--- src/rtl/mux_channel_scanner_if.sv ---
// Bus between the channel scanner and the logic that starts scans and consumes results.
// The scanner itself connects through the slave modport.
interface mux_channel_scanner_if;
    logic       i_Start;
    logic       i_Mux_Data;
    logic       o_Sel1;
    logic       o_Sel0;
    logic       o_Busy;
    logic       o_Valid;
    logic [3:0] o_Channels;
    logic [2:0] o_Count;

    modport slave (
        input  i_Start,
        input  i_Mux_Data,
        output o_Sel1,
        output o_Sel0,
        output o_Busy,
        output o_Valid,
        output o_Channels,
        output o_Count
    );

    modport master (
        output i_Start,
        output i_Mux_Data,
        input  o_Sel1,
        input  o_Sel0,
        input  o_Busy,
        input  o_Valid,
        input  o_Channels,
        input  o_Count
    );
endinterface

--- src/rtl/mux_channel_scanner.sv ---
// Scans the four inputs of a 4-to-1 mux. Each channel is selected, held for
// SETTLE_CYCLES cycles, then sampled. The snapshot and its popcount are
// published with a one-cycle valid strobe.
module mux_channel_scanner #(
    parameter int unsigned SETTLE_CYCLES = 4
) (
    input  logic                  i_Clk,
    input  logic                  i_Rst_L,
    mux_channel_scanner_if.slave  bus
);

    localparam int unsigned     CNT_W    = (SETTLE_CYCLES > 1) ? $clog2(SETTLE_CYCLES) : 1;
    localparam logic [CNT_W-1:0] CNT_LAST = CNT_W'(SETTLE_CYCLES - 1);

    typedef enum logic [1:0] {
        IDLE   = 2'd0,
        SETTLE = 2'd1,
        SAMPLE = 2'd2,
        DONE   = 2'd3
    } state_t;

    state_t           state;
    state_t           next_state;
    logic [1:0]       chan;
    logic [CNT_W-1:0] cnt;
    logic [3:0]       shadow;
    logic [2:0]       run_count;
    logic [1:0]       sel;
    logic             busy;
    logic             valid;
    logic [3:0]       channels;
    logic [2:0]       count;

    assign bus.o_Sel1     = sel[1];
    assign bus.o_Sel0     = sel[0];
    assign bus.o_Busy     = busy;
    assign bus.o_Valid    = valid;
    assign bus.o_Channels = channels;
    assign bus.o_Count    = count;

    // State register.
    always_ff @(posedge i_Clk or negedge i_Rst_L) begin
        if (!i_Rst_L) begin
            state <= IDLE;
        end else begin
            state <= next_state;
        end
    end

    // Next-state logic: settle on each channel, sample it, finish after channel 3.
    always_comb begin
        next_state = state;
        case (state)
            IDLE:    if (bus.i_Start) next_state = SETTLE;
            SETTLE:  if (cnt == CNT_LAST) next_state = SAMPLE;
            SAMPLE:  next_state = (chan == 2'd3) ? DONE : SETTLE;
            DONE:    next_state = IDLE;
            default: next_state = IDLE;
        endcase
    end

    // Datapath: channel/select stepping, settle timing, sampling and result publish.
    always_ff @(posedge i_Clk or negedge i_Rst_L) begin
        if (!i_Rst_L) begin
            chan      <= '0;
            cnt       <= '0;
            shadow    <= '0;
            run_count <= '0;
            sel       <= '0;
            busy      <= 1'b0;
            valid     <= 1'b0;
            channels  <= '0;
            count     <= '0;
        end else begin
            valid <= 1'b0;
            case (state)
                IDLE: begin
                    if (bus.i_Start) begin
                        chan      <= '0;
                        sel       <= '0;
                        cnt       <= '0;
                        shadow    <= '0;
                        run_count <= '0;
                        busy      <= 1'b1;
                    end
                end
                SETTLE: begin
                    if (cnt != CNT_LAST) cnt <= cnt + 1'b1;
                end
                SAMPLE: begin
                    shadow[chan] <= bus.i_Mux_Data;
                    run_count    <= run_count + {2'b00, bus.i_Mux_Data};
                    if (chan != 2'd3) begin
                        chan <= chan + 1'b1;
                        sel  <= chan + 1'b1;
                        cnt  <= '0;
                    end
                end
                DONE: begin
                    channels <= shadow;
                    count    <= run_count;
                    valid    <= 1'b1;
                    busy     <= 1'b0;
                end
                default: ;
            endcase
        end
    end

endmodule
--- src/flat_wrapper.sv ---
// flat-port wrapper written by rule: the top's interface ports become plain ports
module mux_channel_scanner_flat 
#(
    parameter int unsigned SETTLE_CYCLES = 4
)
  (i_Clk, i_Rst_L, bus_i_Start, bus_i_Mux_Data, bus_o_Sel1, bus_o_Sel0, bus_o_Busy, bus_o_Valid, bus_o_Channels, bus_o_Count);
  mux_channel_scanner_if bus_i ();
  input  logic i_Clk;
  input  logic i_Rst_L;
  input wire logic [$bits(bus_i.i_Start)-1:0] bus_i_Start;
  input wire logic [$bits(bus_i.i_Mux_Data)-1:0] bus_i_Mux_Data;
  output wire logic [$bits(bus_i.o_Sel1)-1:0] bus_o_Sel1;
  output wire logic [$bits(bus_i.o_Sel0)-1:0] bus_o_Sel0;
  output wire logic [$bits(bus_i.o_Busy)-1:0] bus_o_Busy;
  output wire logic [$bits(bus_i.o_Valid)-1:0] bus_o_Valid;
  output wire logic [$bits(bus_i.o_Channels)-1:0] bus_o_Channels;
  output wire logic [$bits(bus_i.o_Count)-1:0] bus_o_Count;
  assign bus_i.i_Start = bus_i_Start;
  assign bus_i.i_Mux_Data = bus_i_Mux_Data;
  assign bus_o_Sel1 = bus_i.o_Sel1;
  assign bus_o_Sel0 = bus_i.o_Sel0;
  assign bus_o_Busy = bus_i.o_Busy;
  assign bus_o_Valid = bus_i.o_Valid;
  assign bus_o_Channels = bus_i.o_Channels;
  assign bus_o_Count = bus_i.o_Count;
  mux_channel_scanner #(.SETTLE_CYCLES(SETTLE_CYCLES)) u_core (.i_Clk(i_Clk), .i_Rst_L(i_Rst_L), .bus(bus_i));
endmodule
--- config.mk ---
export PLATFORM = ihp-sg13g2
export DESIGN_NAME = mux_channel_scanner_flat
export DESIGN_NICKNAME = d
export VERILOG_FILES = /design/src/rtl/mux_channel_scanner_if.sv /design/src/rtl/mux_channel_scanner.sv /design/src/flat_wrapper.sv
export SDC_FILE = /design/constraint.sdc
export NUM_CORES = 1
export LEC_CHECK = 0
export BUFFER_PORTS_ARGS = -buffer_cell sg13g2_buf_2
export CAP_MARGIN = 10
export CORE_MARGIN = 22
export CORE_UTILIZATION = 35
export DETAILED_ROUTE_END_ITERATION = 16
export GPL_TIMING_DRIVEN = 0
export SKIP_LAST_GASP = 1
export SLEW_MARGIN = 20
export SYNTH_ARGS = -nofsm -noshare
export SYNTH_HDL_FRONTEND = slang
export SYNTH_SLANG_ARGS = --single-unit
--- constraint.sdc ---
create_clock -name i_Clk -period 1.1 [get_ports i_Clk]
set_input_delay 0.055 -clock i_Clk [delete_from_list [all_inputs] [get_ports i_Clk]]
set_output_delay 0.055 -clock i_Clk [all_outputs]
set_load 0.02 [all_outputs]
==> flow_summary.json, run 1 <==
{
  "status": "completed",
  "cts_made_buffers": 5,
  "startpoint": "u_core.state[1]",
  "grt_overflow": 0,
  "portBuffers": 14,
  "grt_pass1_vias": 821,
  "synth_ff_type": "dfrbpq_1",
  "fin_setup_tns_ps": 0,
  "critical_path_arrival_ps": 1050,
  "critical_path.max_stage_delay_ps": 220,
  "wl_metal4_um": 23,
  "metal3_length_um": 1310,
  "ctsHoldBuffers": 0,
  "cts_num_sinks": 22,
  "vias": 783,
  "drt-pass1-iter-count": 4,
  "dp_hpwl_um": 2400,
  "relSlewSlack_pct": 90.6,
  "slew_viol_final": 0,
  "yosysWarningCount": 1,
  "dieArea_sq_um": 13800,
  "die_h_um": 117,
  "finalWorstSetupSlack_ps": 106,
  "hold_viol": 0,
  "die_x_um": 117,
  "whs_endpoint": "u_core.state[0]",
  "critical_path_buf_inv_count": 2,
  "insertion_delay_ps": 190,
  "synth_seq_area_share_pct": 57.1,
  "holdPathStages": 3,
  "core-area_sq_um": 5240,
  "top_layer_used": "Metal4",
  "drcViolationCount": 0,
  "wl_metal2_um": 1780,
  "worstMarginPinSlew_ps": 236,
  "hold_start": "bus_i_Start",
  "r2r-end": "u_core.cnt[0]",
  "critical_path.cell_chain": "buf_8 > buf_1 > nor2b_2 > a21oi_2 > nor4_2",
  "clock-root-buffer": "buf_4",
  "fmax_ghz": 1.01,
  "clockBufferDepth": 2,
  "nFillCells": 327,
  "setup.worst_path.start_class": "register",
  "synth_top_area_share_pct": 57.1,
  "worst-r2r-setup-slack_ps": 110,
  "cp_max_fo": 8,
  "drv_cap": 0,
  "n_antenna_cell": 0,
  "via_per_inst": 6.17,
  "clkTransAtPathRegs_ps": 40,
  "cts_tree": "built",
  "crit_type": "reg -> reg",
  "totalWireLength_um": 3110,
  "irDropWorstVdd_v": 0.00460,
  "setup_violations": 0,
  "r2r_cells": 5,
  "final_cell_mix": "22 x dfrbpq_1, 19 x o21ai_1, 17 x buf_2",
  "dp_slack_ps": 48.5,
  "layout_commonest_cell": "dfrbpq_1",
  "p_leak_nw": 203,
  "grt_antenna_before_repair": 0,
  "drt-initial-drc-count": 37,
  "grt_pass1_wl_um": 4980,
  "drv_fanout": 0,
  "drive_gt1_share_pct": 22.8,
  "post_drt_wl_per_cell_um": 24.5,
  "ios": 15,
  "pwr_density_cell_nw_per_um2": 1180,
  "synth_area_sq_um": 1890,
  "grt_usage_pct": 3.28,
  "slowest_stage": "nor2b_2",
  "finalCriticalPeriod_ps": 994,
  "synth_cells": 99,
  "antenna_left": 0,
  "min_path_type": "in -> reg",
  "taps": 0,
  "synth.avg_cell_area_sq_um": 19.1,
  "rsz0062_at_grt": "false",
  "htreeDepth": 2,
  "synth_seq_cells": 22,
  "crit_path_end_kind": "register",
  "synth_fp_nets": 103,
  "synth_area_leader_cell": "dfrbpq_1",
  "path_delay_family": "simple AND/OR/NAND/NOR gates",
  "rows": 19,
  "start_util_pct": 36.0,
  "required_ps": 1150,
  "worst_clock_skew_ps": 4.68,
  "rr_startpoint": "u_core.state[1]",
  "final_nets": 131,
  "ys_types": 23,
  "areaGrowthSynthToFinish_pct": 13.9,
  "min_period_over_period_pct": 90.4,
  "synthTopCellsByArea": "dfrbpq_1 57%, o21ai_1 9.1%, mux2_1 7.7%",
  "grt_start_max_net_pins": 9,
  "gp_congestion": 0.503
}
## flip-flops by register name, indices dropped and copies added, names as in the netlist
signal,cells
u_core.bus.o_Channels,4
u_core.run_count,3
u_core.shadow,4
u_core.bus.o_Busy,1
u_core.cnt,2
u_core.sel,2
u_core.bus.o_Valid,1
u_core.state,2
u_core.bus.o_Count,3
## worst min-delay path: stages
cell     delay [ps]
buf_2            70
nor3_1           40
a21oi_1          30
## layer usage
layer | GRT usage [%] | vias up
Metal1 | - | 420
Metal2 | 8.17 | 352
Metal3 | 5.32 | 11
Metal4 | 0 | 0
Metal5 | 0 | -
## cells by family (layout without fill, tap and decap cells)
group                  count (synthesis)  count (layout)  synth area share [%]
flip-flops                            22              22                  57.1
AO/OA/AOI/OAI                         27              27                  13.8
buffers and inverters                 10              38                  4.71
multiplexers                           8               8                  7.68
AND/OR/NAND/NOR                       32              32                  16.7
## synthesized netlist by cell type (2+ instances only)
| master | number |
|---|---|
| dfrbpq_1 | 22 |
| o21ai_1 | 19 |
| mux2_1 | 8 |
| inv_1 | 6 |
| nand2_1 | 5 |
| nor3_1 | 5 |
| a21oi_1 | 4 |
| nand2b_1 | 4 |
| nand4_1 | 4 |
| a21o_1 | 3 |
| and2_1 | 3 |
| nor2_1 | 3 |
| buf_2 | 2 |
| nand2b_2 | 2 |
## area by class of cell
| cell class | count | area [sq um] | share of cell area (%) |
|---|---|---|---|
| clock inverters | 2 | 10.9 | 0.506 |
| inverters | 6 | 32.7 | 1.52 |
| clock buffers | 5 | 72.6 | 3.37 |
| flip-flops and latches | 22 | 1080 | 50.1 |
| plain buffers | 4 | 56.2 | 2.61 |
| multi-input cells | 67 | 722 | 33.6 |
| repair buffers | 21 | 180 | 8.35 |
## stage by stage
step	cell area, sq um	total power, mW	util [%]	hold WS [ps]	std cells
2_1_floorplan	1890	1.99	-	152	99
6_report	2150	2.54	41.1	74.0	127
5_1_grt	2150	2.68	41.1	75.3	127
3_3_place_gp	2020	2.18	38.5	271	113
4_1_cts	2150	2.57	41.0	74.2	127
3_5_place_dp	2070	2.22	39.4	272	120
## repair_timing
action	4_1_cts	5_1_grt
setup buffers	0	0
setup endpoints to repair	0	5
resized for setup	0	1
## power breakdown
group	internal (mW)	total, mW	switching, mW
clock network	0.173	0.346	0.173
logic	0.336	0.687	0.351
registers	1.40	1.51	0.114
total	1.91	2.54	0.638
## worst max path at each step
stage	to	slack, ps	depth (start not counted)
2_1_floorplan	u_core.cnt[0]	330	3
3_3_place_gp	u_core.cnt[0]	310	3
3_5_place_dp	u_core.bus.o_Channels[0]	50	6
4_1_cts	u_core.bus.o_Channels[0]	20	6
5_1_grt	u_core.cnt[0]	40	5
6_report	u_core.cnt[0]	110	5
No activity file was read; power rests on OpenSTA's default activity.
==> inputs of run 2 (changes only) <==
Settings changed: ABC_CLOCK_PERIOD_IN_PS from default to 850.
Clock period 1.1 ns to 0.85 ns, I/O delays scaled along.
==> run 2 against run 1 <==
  * Fmax is 24% higher
  * Via count shrank 1.7%
  * Combinational power rose by 35%
  * Sequential share of layout area is 0.42 points lower
  * Worst setup slack worse by 56 ps
  * Critical path type unchanged
  * Largest power group unchanged
==> flow_summary.json, run 2 (same netlist as run 1, synthesis figures left out) <==
{
  "drv_cap": 0,
  "insertion_delay_ps": 190,
  "final_cell_mix": "19 x o21ai_1, 18 x dfrbpq_1, 17 x buf_2",
  "register_area_sq_um": 1090,
  "grt_antenna_before_repair": 0,
  "crit_type": "reg -> reg",
  "areaGrowthSynthToFinish_pct": 15.7,
  "setup.worst_path.start_class": "register",
  "antenna_left": 0,
  "hold_viol": 0,
  "crit_path_end_kind": "register",
  "rsz0062_at_grt": "false",
  "drcViolationCount": 0,
  "cts_tree": "built",
  "clockBufferDepth": 2,
  "worstMarginPinSlew_ps": 237,
  "via_per_inst": 6.11,
  "drv_fanout": 0,
  "final_nets": 130,
  "portBuffers": 14,
  "slew_viol_final": 0,
  "grt_pass1_vias": 816,
  "finalCriticalPeriod_ps": 800,
  "metal3_length_um": 1280,
  "cts_num_sinks": 22,
  "taps": 0,
  "drt-pass1-iter-count": 4,
  "grt_start_max_net_pins": 9,
  "slowest_stage": "dfrbpq_2",
  "irDropWorstVdd_v": 0.00503,
  "relSlewSlack_pct": 90.6,
  "dp.cells": 120,
  "die_x_um": 117,
  "grt_pass1_wl_um": 5000,
  "dieArea_sq_um": 13800,
  "rows": 19,
  "min_period_over_period_pct": 94.1,
  "n_antenna_cell": 0,
  "min_path_type": "in -> reg",
  "drt-initial-drc-count": 29,
  "htreeDepth": 2,
  "total_power_mw": 3.35,
  "layout_commonest_cell": "o21ai_1",
  "wl_metal4_um": 60,
  "grt_overflow": 0,
  "post_drt_wl_per_cell_um": 24.9,
  "ios": 15,
  "final_cells": 126,
  "status": "completed",
  "gp_congestion": 0.503,
  "dp_hpwl_um": 2400,
  "pwr_density_cell_nw_per_um2": 1530,
  "critical_path.cell_chain": "buf_8 > nor2b_2 > nand4_1 > o21ai_1",
  "clock-root-buffer": "buf_4",
  "critical_path.max_stage_delay_ps": 210,
  "required_ps": 910,
  "wl_metal2_um": 1800,
  "die_h_um": 117,
  "cts_made_buffers": 5,
  "postCtsSetupRepairBufs": 0,
  "grt_usage_pct": 3.30,
  "core-area_sq_um": 5240,
  "multiInputGateArea_sq_um": 731,
  "p_leak_nw": 202,
  "vias": 770,
  "clkTransAtPathRegs_ps": 40,
  "start_util_pct": 36.0,
  "setup_violations": 0,
  "worst_clock_skew_ps": 4.24,
  "cp_max_fo": 8,
  "critical_path_arrival_ps": 860,
  "fmax_ghz": 1.25,
  "drive_gt1_share_pct": 29.4,
  "totalWireLength_um": 3140,
  "nFillCells": 328
}
[run 2: cell types whose count changed in the layout (fill, tap and decap cells not counted), sizes merged]
cell	change
buf	-1
[run 2: final cells by class]
class                           instances  area share (%)
Multi-Input combinational cell         67            33.5
Buffer                                  3            1.50
Inverter                                6            1.50
Clock buffer                            5            3.32
Clock inverter                          2           0.498
Sequential cell                        22            49.7
Timing Repair Buffer                   21            10.0
[run 2: critical path: cells and delay by family, from the launching register on]
kind                   cells  cell delay [ps]
flip-flops                 1              210
buffers and inverters      1               90
AND/OR/NAND/NOR            2              320
AO/OA/AOI/OAI              1               60
[run 2: worst paths after layout]
kind	from	to	slack, ps	cells after the start
setup / recovery	u_core.state[1]	u_core.shadow[0]	50	4
hold / removal	bus_i_Start	u_core.state[0]	60	3
setup reg to reg	u_core.state[1]	u_core.shadow[0]	50	4
hold reg to reg	u_core.bus.o_Busy	u_core.bus.o_Busy	290	2
max in group asynchronous	i_Rst_L	u_core.run_count[2]	540	2
min in group asynchronous	i_Rst_L	u_core.shadow[2]	230	2
[run 2: what timing repair did]
action | 4_1_cts | 5_1_grt
cloned | 0 | 0
pin swaps | 3 | 1
resized for setup | 8 | 7
hold buffers | 0 | 0
endpoints found under the setup margin | 15 | 7
[run 2: stage by stage]
stage          utilization [%]  setup TNS (ps)  setup WS [ps]  hold WS (ps)  area (sq um)
6_report                  41.7               0           50.2          63.7          2180
5_1_grt                   41.7               0           3.14          64.9          2180
4_1_cts                   41.3               0           4.44          64.0          2160
3_5_place_dp              39.4           -1820           -202           259          2070
3_3_place_gp              38.5               0           63.6           259          2020
2_1_floorplan                -               0           75.1           140          1890
[run 2: power by group]
| part | switching, mW | internal [mW] | total [mW] |
|---|---|---|---|
| Sequential | 0.154 | 1.82 | 1.97 |
| Combinational | 0.458 | 0.470 | 0.928 |
| Clock | 0.224 | 0.224 | 0.448 |
[run 2: per-layer routing]
metal | share of wire [%] | GRT usage (%)
Metal2 | 57 | 8.27
Metal3 | 41 | 5.30
Metal4 | 1.9 | 0
Metal5 | 0 | 0
